<file path="src/rtl/hilo_seq.sv">
// HI/LO register pair and multiply sequencer for the Booth multiplier.
// Define HILO_FWD_EN to forward mult_hi/mult_lo onto hi_q/lo_q during CAPTURE.
module hilo_seq #(
  parameter int WIDTH    = 32,
  parameter int MULT_LAT = 34
) (
  input  logic             clk,
  input  logic             rst,
  input  logic             start,
  input  logic [WIDTH-1:0] op_a,
  input  logic [WIDTH-1:0] op_b,
  input  logic             cancel,
  input  logic             mthi,
  input  logic             mtlo,
  input  logic [WIDTH-1:0] wdata,
  input  logic [WIDTH-1:0] mult_hi,
  input  logic [WIDTH-1:0] mult_lo,
  output logic [WIDTH-1:0] mult_a,
  output logic [WIDTH-1:0] mult_b,
  output logic             mult_init,
  output logic             mult_stop,
  output logic [WIDTH-1:0] hi_q,
  output logic [WIDTH-1:0] lo_q,
  output logic             busy,
  output logic             done
);

  typedef enum logic [1:0] {
    S_IDLE,
    S_LAUNCH,
    S_WAIT,
    S_CAPTURE
  } state_t;

  localparam logic [5:0] LP_LOAD = 6'(MULT_LAT - 1);

  state_t           r_state;
  state_t           w_next;
  logic [5:0]       r_cnt;
  logic [WIDTH-1:0] r_hi;
  logic [WIDTH-1:0] r_lo;
  logic [WIDTH-1:0] r_a;
  logic [WIDTH-1:0] r_b;
  logic             r_init;
  logic             r_stop;
  logic             r_done;
  logic             w_go;
  logic             w_abort;
  logic             w_idle;

  assign w_idle = (r_state == S_IDLE);

  always_comb begin
    w_next  = r_state;
    w_go    = 1'b0;
    w_abort = 1'b0;
    unique case (r_state)
      S_IDLE: begin
        if (start) begin
          w_go   = 1'b1;
          w_next = S_LAUNCH;
        end
      end
      S_LAUNCH: begin
        if (cancel) begin
          w_abort = 1'b1;
          w_next  = S_IDLE;
        end else begin
          w_next = S_WAIT;
        end
      end
      S_WAIT: begin
        if (cancel) begin
          w_abort = 1'b1;
          w_next  = S_IDLE;
        end else if (r_cnt == 6'd0) begin
          w_next = S_CAPTURE;
        end
      end
      S_CAPTURE: w_next = S_IDLE;
      default:   w_next = S_IDLE;
    endcase
  end

  // Pulses are registered from the next-state decode so they align with the state.
  always_ff @(posedge clk or negedge rst) begin
    if (!rst) begin
      r_state <= S_IDLE;
      r_cnt   <= '0;
      r_init  <= 1'b0;
      r_stop  <= 1'b0;
      r_done  <= 1'b0;
      r_a     <= '0;
      r_b     <= '0;
    end else begin
      r_state <= w_next;
      r_init  <= w_go;
      r_stop  <= w_abort;
      r_done  <= (w_next == S_CAPTURE);
      if (w_go) begin
        r_a <= op_a;
        r_b <= op_b;
      end
      if (r_state == S_LAUNCH && !cancel) begin
        r_cnt <= LP_LOAD;
      end else if (r_state == S_WAIT && r_cnt != 6'd0) begin
        r_cnt <= r_cnt - 6'd1;
      end
    end
  end

  always_ff @(posedge clk or negedge rst) begin
    if (!rst) begin
      r_hi <= '0;
      r_lo <= '0;
    end else if (r_state == S_CAPTURE) begin
      r_hi <= mult_hi;
      r_lo <= mult_lo;
    end else if (w_idle) begin
      if (mthi) r_hi <= wdata;
      if (mtlo) r_lo <= wdata;
    end
  end

  assign mult_a    = r_a;
  assign mult_b    = r_b;
  assign mult_init = r_init;
  assign mult_stop = r_stop;
  assign done      = r_done;
  assign busy      = !w_idle;

`ifdef HILO_FWD_EN
  assign hi_q = (r_state == S_CAPTURE) ? mult_hi : r_hi;
  assign lo_q = (r_state == S_CAPTURE) ? mult_lo : r_lo;
`else
  assign hi_q = r_hi;
  assign lo_q = r_lo;
`endif

endmodule

</file>
<file path="config.mk">
export PLATFORM = ihp-sg13g2
export DESIGN_NAME = hilo_seq
export DESIGN_NICKNAME = d
export VERILOG_FILES = /design/src/rtl/hilo_seq.sv
export SDC_FILE = /design/constraint.sdc
export NUM_CORES = 1
export LEC_CHECK = 0
export BUFFER_PORTS_ARGS = -buffer_cell sg13g2_buf_2
export CAP_MARGIN = 15
export CORE_MARGIN = 30
export CORE_UTILIZATION = 44
export DETAILED_ROUTE_END_ITERATION = 10
export PLACE_DENSITY = 0.79
export SLEW_MARGIN = 20
export SYNTH_ARGS = -nofsm -noshare
export SYNTH_HDL_FRONTEND = slang
export SYNTH_SLANG_ARGS = --single-unit
export TNS_END_PERCENT = 50
</file>
<file path="constraint.sdc">
create_clock -name clk -period 1.1 [get_ports clk]
set_clock_uncertainty 0.15 [all_clocks]
set_input_delay 0.055 -clock clk [delete_from_list [all_inputs] [get_ports clk]]
set_output_delay 0.055 -clock clk [all_outputs]
set_load 0.1 [all_outputs]
</file>
==> flow_summary.json, run 1 <==
{
  "rows": 41,
  "worstPathRequired_ns": 1.18,
  "synthMuxAreaShare": 0.108,
  "synth-xor-area-share": 0.00265,
  "grt_pass1_vias": 6484,
  "cts.sink_count": 139,
  "report.final.slew_viol_count": 0,
  "clkPwrFrac": 0.218,
  "path_max_fanout": 8,
  "reg2reg_slack_ns": -0.09,
  "pwr-share-comb": 0.426,
  "antenna_left": 0,
  "register_area_um2": 6810,
  "clock_latency_ns": 0.36,
  "status": "finished, violations left",
  "crit_path_end": "lo_q[10]",
  "core-area_um2": 24400,
  "dr_wl_metal4_um": 4350,
  "clock_path_buffers": 3,
  "wl_metal3_um": 16000,
  "setup_ws_ns": -0.0897,
  "p_int_mw": 17.2,
  "grt_first_pass_wirelength_um": 56700,
  "wl_metal2_um": 25200,
  "grt_overflow_total": 0,
  "layout.nets": 1258,
  "syn_nets": 668,
  "grt_setup_unrepaired": "true",
  "die_y_um": 218,
  "violations": "fanout limit, setup timing",
  "fanout_violations": 1,
  "crit_slowest_cell": "dfrbpq_2",
  "crit_start": "r_state[0]",
  "tap_cells": 0,
  "seqPwrFrac": 0.356,
  "slew_headroom": 0.901,
  "path_class": "register to register",
  "crit_chain": "and2_2 > buf_1 > buf_8 > buf_1 > nor2b_1 > a21oi_1 > o21ai_1",
  "synth_cell_types": 29,
  "path_clk_slew_ns": 0.03,
  "routed.top_layer": "Metal5",
  "fin_crit_ns": 1.19,
  "p_leak_nw": 563,
  "avgSynthCellArea_um2": 21.9,
  "fmax_mhz": 841,
  "gp_congestion": 0.610,
  "r2r_end": "lo_q[10]",
  "grt_max_degree": 17,
  "synth_compound_area_frac": 0.114,
  "startpoint_type": "register",
  "cts_made_buffers": 49,
  "worst_slew_pin_slew_ns": 0.247,
  "p_per_area_nw_per_um2": 1480,
  "synth_comb_area_leader": "compound AO/OA/AOI/OAI gates",
  "htreeDepth": 5,
  "dieArea_um2": 47500,
  "area_growth_pct": 79.2,
  "tritoncts": "built",
  "r2r_cells": 7,
  "min_from": "cancel",
  "r2r-start": "r_state[0]",
  "synth_seq_cells": 139,
  "dp_slack_ns": -0.155,
  "vdd_drop_max_mv": 16.3,
  "drive_above_1_share": 0.467,
  "cp_slowest_stage_delay_ns": 0.19,
  "fp.dieW_um": 218,
  "finalHoldViolations": 0,
  "start_util": 0.450,
  "diodes": 0,
  "setup_viol_count_final": 47,
  "track_usage": 0.110,
  "drt_iter0_markers": 647,
  "cap_viol_max_count": 0,
  "endpoint_kind": "register",
  "ys_seq_area_frac": 0.621,
  "vias": 7010,
  "dp.final_hpwl_um": 25800,
  "synth-simple-area-share": 0.0924,
  "multi_input_area_um2": 3780,
  "yosys_warnings": 1,
  "p_sw_mw": 11.9,
  "drt-wirelength-per-cell_um": 41.3,
  "cpMostUsedCell": "buf_1",
  "drt_first_pass_iters": 5,
  "viasPerCell": 6.37,
  "io_pins": 298,
  "numPortBuffers": 297,
  "syn_inst": 502,
  "fill_cells": 780,
  "drc": 0,
  "cts-root-buf": "buf_8",
  "syn_area_um2": 11000,
  "post-route-util": 0.806,
  "critPathArrivalTime_ns": 1.27,
  "grt_antenna_before_repair": 0,
  "fin_crit_sh": 1.08,
  "routed_wl_um": 45500,
  "switching_share": 0.409,
  "holdCritPathClass": "primary input to register"
}
[sequential cells by signal, indices dropped and copies added, names as in the netlist]
register   flops
done           1
hi_q          32
lo_q          32
mult_a        32
mult_b        32
mult_init      1
mult_stop      1
r_cnt          6
r_state        2
[stage by stage]
| stage | std cells | setup TNS (ns) | hold WS (ns) | total power, mW | instance area (um^2) |
|---|---|---|---|---|---|
| after floorplan | 502 | -0.489 | -0.0391 | 18.3 | 11000 |
| after global placement | 857 | -0.345 | 0.0566 | 20.8 | 14100 |
| after detailed placement | 859 | -2.65 | 0.0642 | 20.9 | 14100 |
| after CTS | 1089 | -0.245 | 0.0676 | 27.6 | 18500 |
| after global routing | 1101 | -3.65 | 0.0657 | 29.8 | 19700 |
| final | 1101 | -1.45 | 0.0684 | 29.1 | 19700 |
[metal layers]
metal	track usage	up-vias
Metal1	-	3043
Metal4	0.0133	10
Metal2	0.305	3472
Metal3	0.142	485
Metal5	0	-
[logic make-up after synthesis]
group                     Yosys count
DFF                               139
buffers and inverters              37
and+or+nand+nor                   123
xor gates and xnor gates            2
muxes                              65
AOI/OAI and AO/OA                 136
[layout make-up]
cell class	instances	share of cell area
clock buffer	49	0.0765
inverter	2	0.000646
sequential	139	0.347
clock inverter	11	0.00305
timing repair buffer	574	0.381
multi-input combinational	326	0.193
[how the worst min path moves through the flow]
stage	endpoint	cells past startpoint
6_report	r_state[1]	3
2_1_floorplan	r_state[1]	1
4_1_cts	mult_b[13]	3
5_1_grt	done	3
3_5_place_dp	r_state[1]	2
3_3_place_gp	r_state[1]	2
[timing repair]
item                                   4_1_cts  5_1_grt
setup endpoints to repair                   85      118
setup buffers                                5       13
gates resized for setup                     20      150
hold buffers                               165        0
pin swaps                                    5       24
endpoints found under the hold margin      148        0
[cells in the final DEF, fill, tap and decap left out]
cell type	instances
a21oi_2	20
a21oi_1	48
buf_4	4
buf_16	32
inv_1	12
buf_8	70
buf_1	34
nor2b_2	20
nand2_1	31
and2_2	2
nand2b_1	2
dfrbpq_1	137
nor2b_1	16
xnor2_1	1
mux2_2	6
xor2_1	1
dlygate4sd3_1	165
dfrbpq_2	2
nand3_1	1
mux2_1	59
o21ai_1	66
buf_2	318
nor2_2	2
nor2_1	4
or2_1	2
a22oi_1	1
nor3_2	1
and2_1	2
nor4_1	1
a21o_1	1
nor4_2	1
inv_2	1
nor3_1	3
nand2_2	35
[synth_stat cells, drive strengths merged]
cell type / number / area, um^2
inv: 2 / 10.9
mux2: 65 / 1190
o21ai: 66 / 599
nor2: 6 / 47.2
xnor2: 1 / 14.5
xor2: 1 / 14.5
a21oi: 68 / 628
and2: 4 / 39.9
dfrbpq: 139 / 6810
nor3: 4 / 43.5
nand2b: 2 / 18.1
buf: 35 / 668
nand2: 66 / 479
nand3: 1 / 9.07
or2: 2 / 18.1
nor4: 2 / 32.7
a21o: 1 / 12.7
a22oi: 1 / 10.8
nor2b: 36 / 327
[power by group through the flow]
stage	logic [mW]	registers [mW]	clock network (mW)
final	12.4	10.4	6.34
after global routing	12.7	10.5	6.58
after CTS	11.3	10.1	6.20
after detailed placement	10.7	10.1	0
after global placement	10.7	10.1	0
after floorplan	1.90	16.4	0
[worst max-delay path, delay by kind of cell (launching register included)]
family,cells,cell delay (ns)
AND/OR/NAND/NOR,2,0.28
buffers and inverters,3,0.27
flip-flops,1,0.19
AO/OA/AOI/OAI,2,0.17
Note: power is estimated with default switching activity, not from simulation.
==> run 2, diff against run 1 <==
CORE_ASPECT_RATIO = 0.7   (was not set)
==> run 2 against run 1 <==
Effect of this change: highest routed layer unchanged; sequential share of layout area fell by 0.11 points; largest cell class unchanged; die area grew 0.64%; critical endpoint is now hi_q[4]; clock power shrank 1%; utilization grew 0.98 points; cell count is 0.27% higher; the flow still finishes with violations (fanout limit, setup timing); routed wire length barely moved; combinational power about the same; global-route usage up 0.28 points; worst setup slack worse by 0.058 ns; design area increased by 0.31%; register-to-register slack worse by 0.06 ns.
==> flow_summary.json, run 2 (synthesized netlist as in run 1, its figures left out) <==
{
  "io_pins": 298,
  "start_util": 0.454,
  "power_mw": 29.0,
  "setup_ws_ns": -0.147,
  "drt_first_pass_iters": 4,
  "report.final.slew_viol_count": 0,
  "grt_max_degree": 17,
  "design_area_um2": 19700,
  "cts-root-buf": "buf_8",
  "clkPwrFrac": 0.216,
  "area_growth_pct": 79.7,
  "numPortBuffers": 297,
  "vias": 6923,
  "diodes": 0,
  "cap_viol_max_count": 0,
  "tap_cells": 0,
  "grt_pass1_vias": 6644,
  "pwr-share-comb": 0.428,
  "status": "finished, violations left",
  "p_sw_mw": 11.8,
  "worst_slew_pin_slew_ns": 0.263,
  "p_leak_nw": 552,
  "slew_headroom": 0.895,
  "fin_crit_ns": 1.25,
  "use_metal2": 0.318,
  "dp.final_hpwl_um": 26500,
  "p_per_area_nw_per_um2": 1470,
  "grt_first_pass_wirelength_um": 58300,
  "p_int_mw": 17.2,
  "tritoncts": "built",
  "final_common_cell": "buf_2",
  "fin_crit_sh": 1.13,
  "clock_latency_ns": 0.36,
  "vdd_drop_max_mv": 30.8,
  "path_class": "register to register",
  "fanout_violations": 1,
  "setup_viol_count_final": 64,
  "finalHoldViolations": 0,
  "fmax_mhz": 802,
  "holdCritPathClass": "primary input to register",
  "fp.dieW_um": 249,
  "critPathArrivalTime_ns": 1.30,
  "drive_above_1_share": 0.478,
  "htreeDepth": 5,
  "grt_overflow_total": 0,
  "violations": "fanout limit, setup timing",
  "path_clk_slew_ns": 0.03,
  "busiest_layer": "Metal2",
  "grt_use_metal3": 0.140,
  "metal4_usage": 0.0169,
  "cts_made_buffers": 49,
  "post-route-util": 0.815,
  "core-area_um2": 24200,
  "viasPerCell": 6.27,
  "worstPathRequired_ns": 1.16,
  "path_max_fanout": 8,
  "final_cell_mix": "buf_2, dlygate4sd3_1, dfrbpq_1",
  "clock_path_buffers": 3,
  "switching_share": 0.407,
  "gp_congestion": 0.624,
  "routed_wl_um": 45500,
  "final_cells": 1104,
  "antenna_left": 0,
  "layout.nets": 1261,
  "dp_slack_ns": -0.0387,
  "drt-wirelength-per-cell_um": 41.2,
  "dieArea_um2": 47800,
  "track_usage": 0.113,
  "seqPwrFrac": 0.356,
  "grt_antenna_before_repair": 1,
  "rows": 34,
  "die_y_um": 192,
  "cts.sink_count": 139,
  "startpoint_type": "register",
  "place_inst": 853,
  "placed_area_um2": 14200,
  "grt_setup_unrepaired": "true",
  "endpoint_kind": "register",
  "drt_iter0_markers": 736,
  "drc": 0
}
==> run 2: final cells by class <==
type | instances | area [um^2]
Timing Repair Buffer | 577 | 7510
Sequential cell | 139 | 6810
Fill cell | 725 | 4460
Multi-Input combinational cell | 326 | 3810
Clock buffer | 49 | 1500
Clock inverter | 11 | 59.9
Inverter | 2 | 16.3
==> run 2: path summary, 6_finish.rpt <==
path / cells past startpoint / end / start / slack [ns]
max: 7 / hi_q[4] / r_state[0] / -0.15
min: 3 / mult_b[17] / op_b[17] / 0.1
max reg2reg: 7 / hi_q[4] / r_state[0] / -0.15
min reg2reg: 2 / lo_q[19] / lo_q[19] / 0.13
max in group asynchronous: 5 / hi_q[31] / rst / 0
min in group asynchronous: 2 / hi_q[28] / rst / 0.21
==> run 2: power by group through the flow <==
stage          clock network [mW]  registers, mW  logic, mW
4_1_cts                      6.19           10.1       11.4
5_1_grt                      6.52           10.5       12.8
3_3_place_gp                    0           10.1       10.8
6_report                     6.26           10.3       12.4
2_1_floorplan                   0           16.4       1.90
3_5_place_dp                    0           10.2       10.9
==> run 2: what timing repair did <==
item                                    4_1_cts  5_1_grt
endpoints found under the setup margin       30      119
setup buffers                                 4       23
resized for setup                            31      131
pin swaps                                     6       27
endpoints found under the hold margin       152        0
hold buffers                                165        0
==> run 2: metal layers <==
metal / up-vias / share of wire / routed length, um
Metal1: 3035 / - / -
Metal2: 3404 / 0.56 / 25400
Metal3: 478 / 0.33 / 15200
Metal4: 6 / 0.11 / 4880
Metal5: - / 0.00051 / 23
==> run 2: worst max-delay path: stages, from the launching register on <==
cell and delay (ns):
dfrbpq_2 0.20, and2_2 0.17, buf_2 0.11, buf_8 0.08, buf_16 0.07, buf_16 0.07
a21oi_1 0.08, o21ai_1 0.16
==> run 2: per-stage QoR <==
step	setup TNS (ns)	hold slack (ns)
6_report	-3.14	0.0973
3_3_place_gp	-0.0294	0.0592
3_5_place_dp	-0.395	0.0722
4_1_cts	-0.676	0.0654
2_1_floorplan	-0.489	-0.0391
5_1_grt	-6.34	0.0734
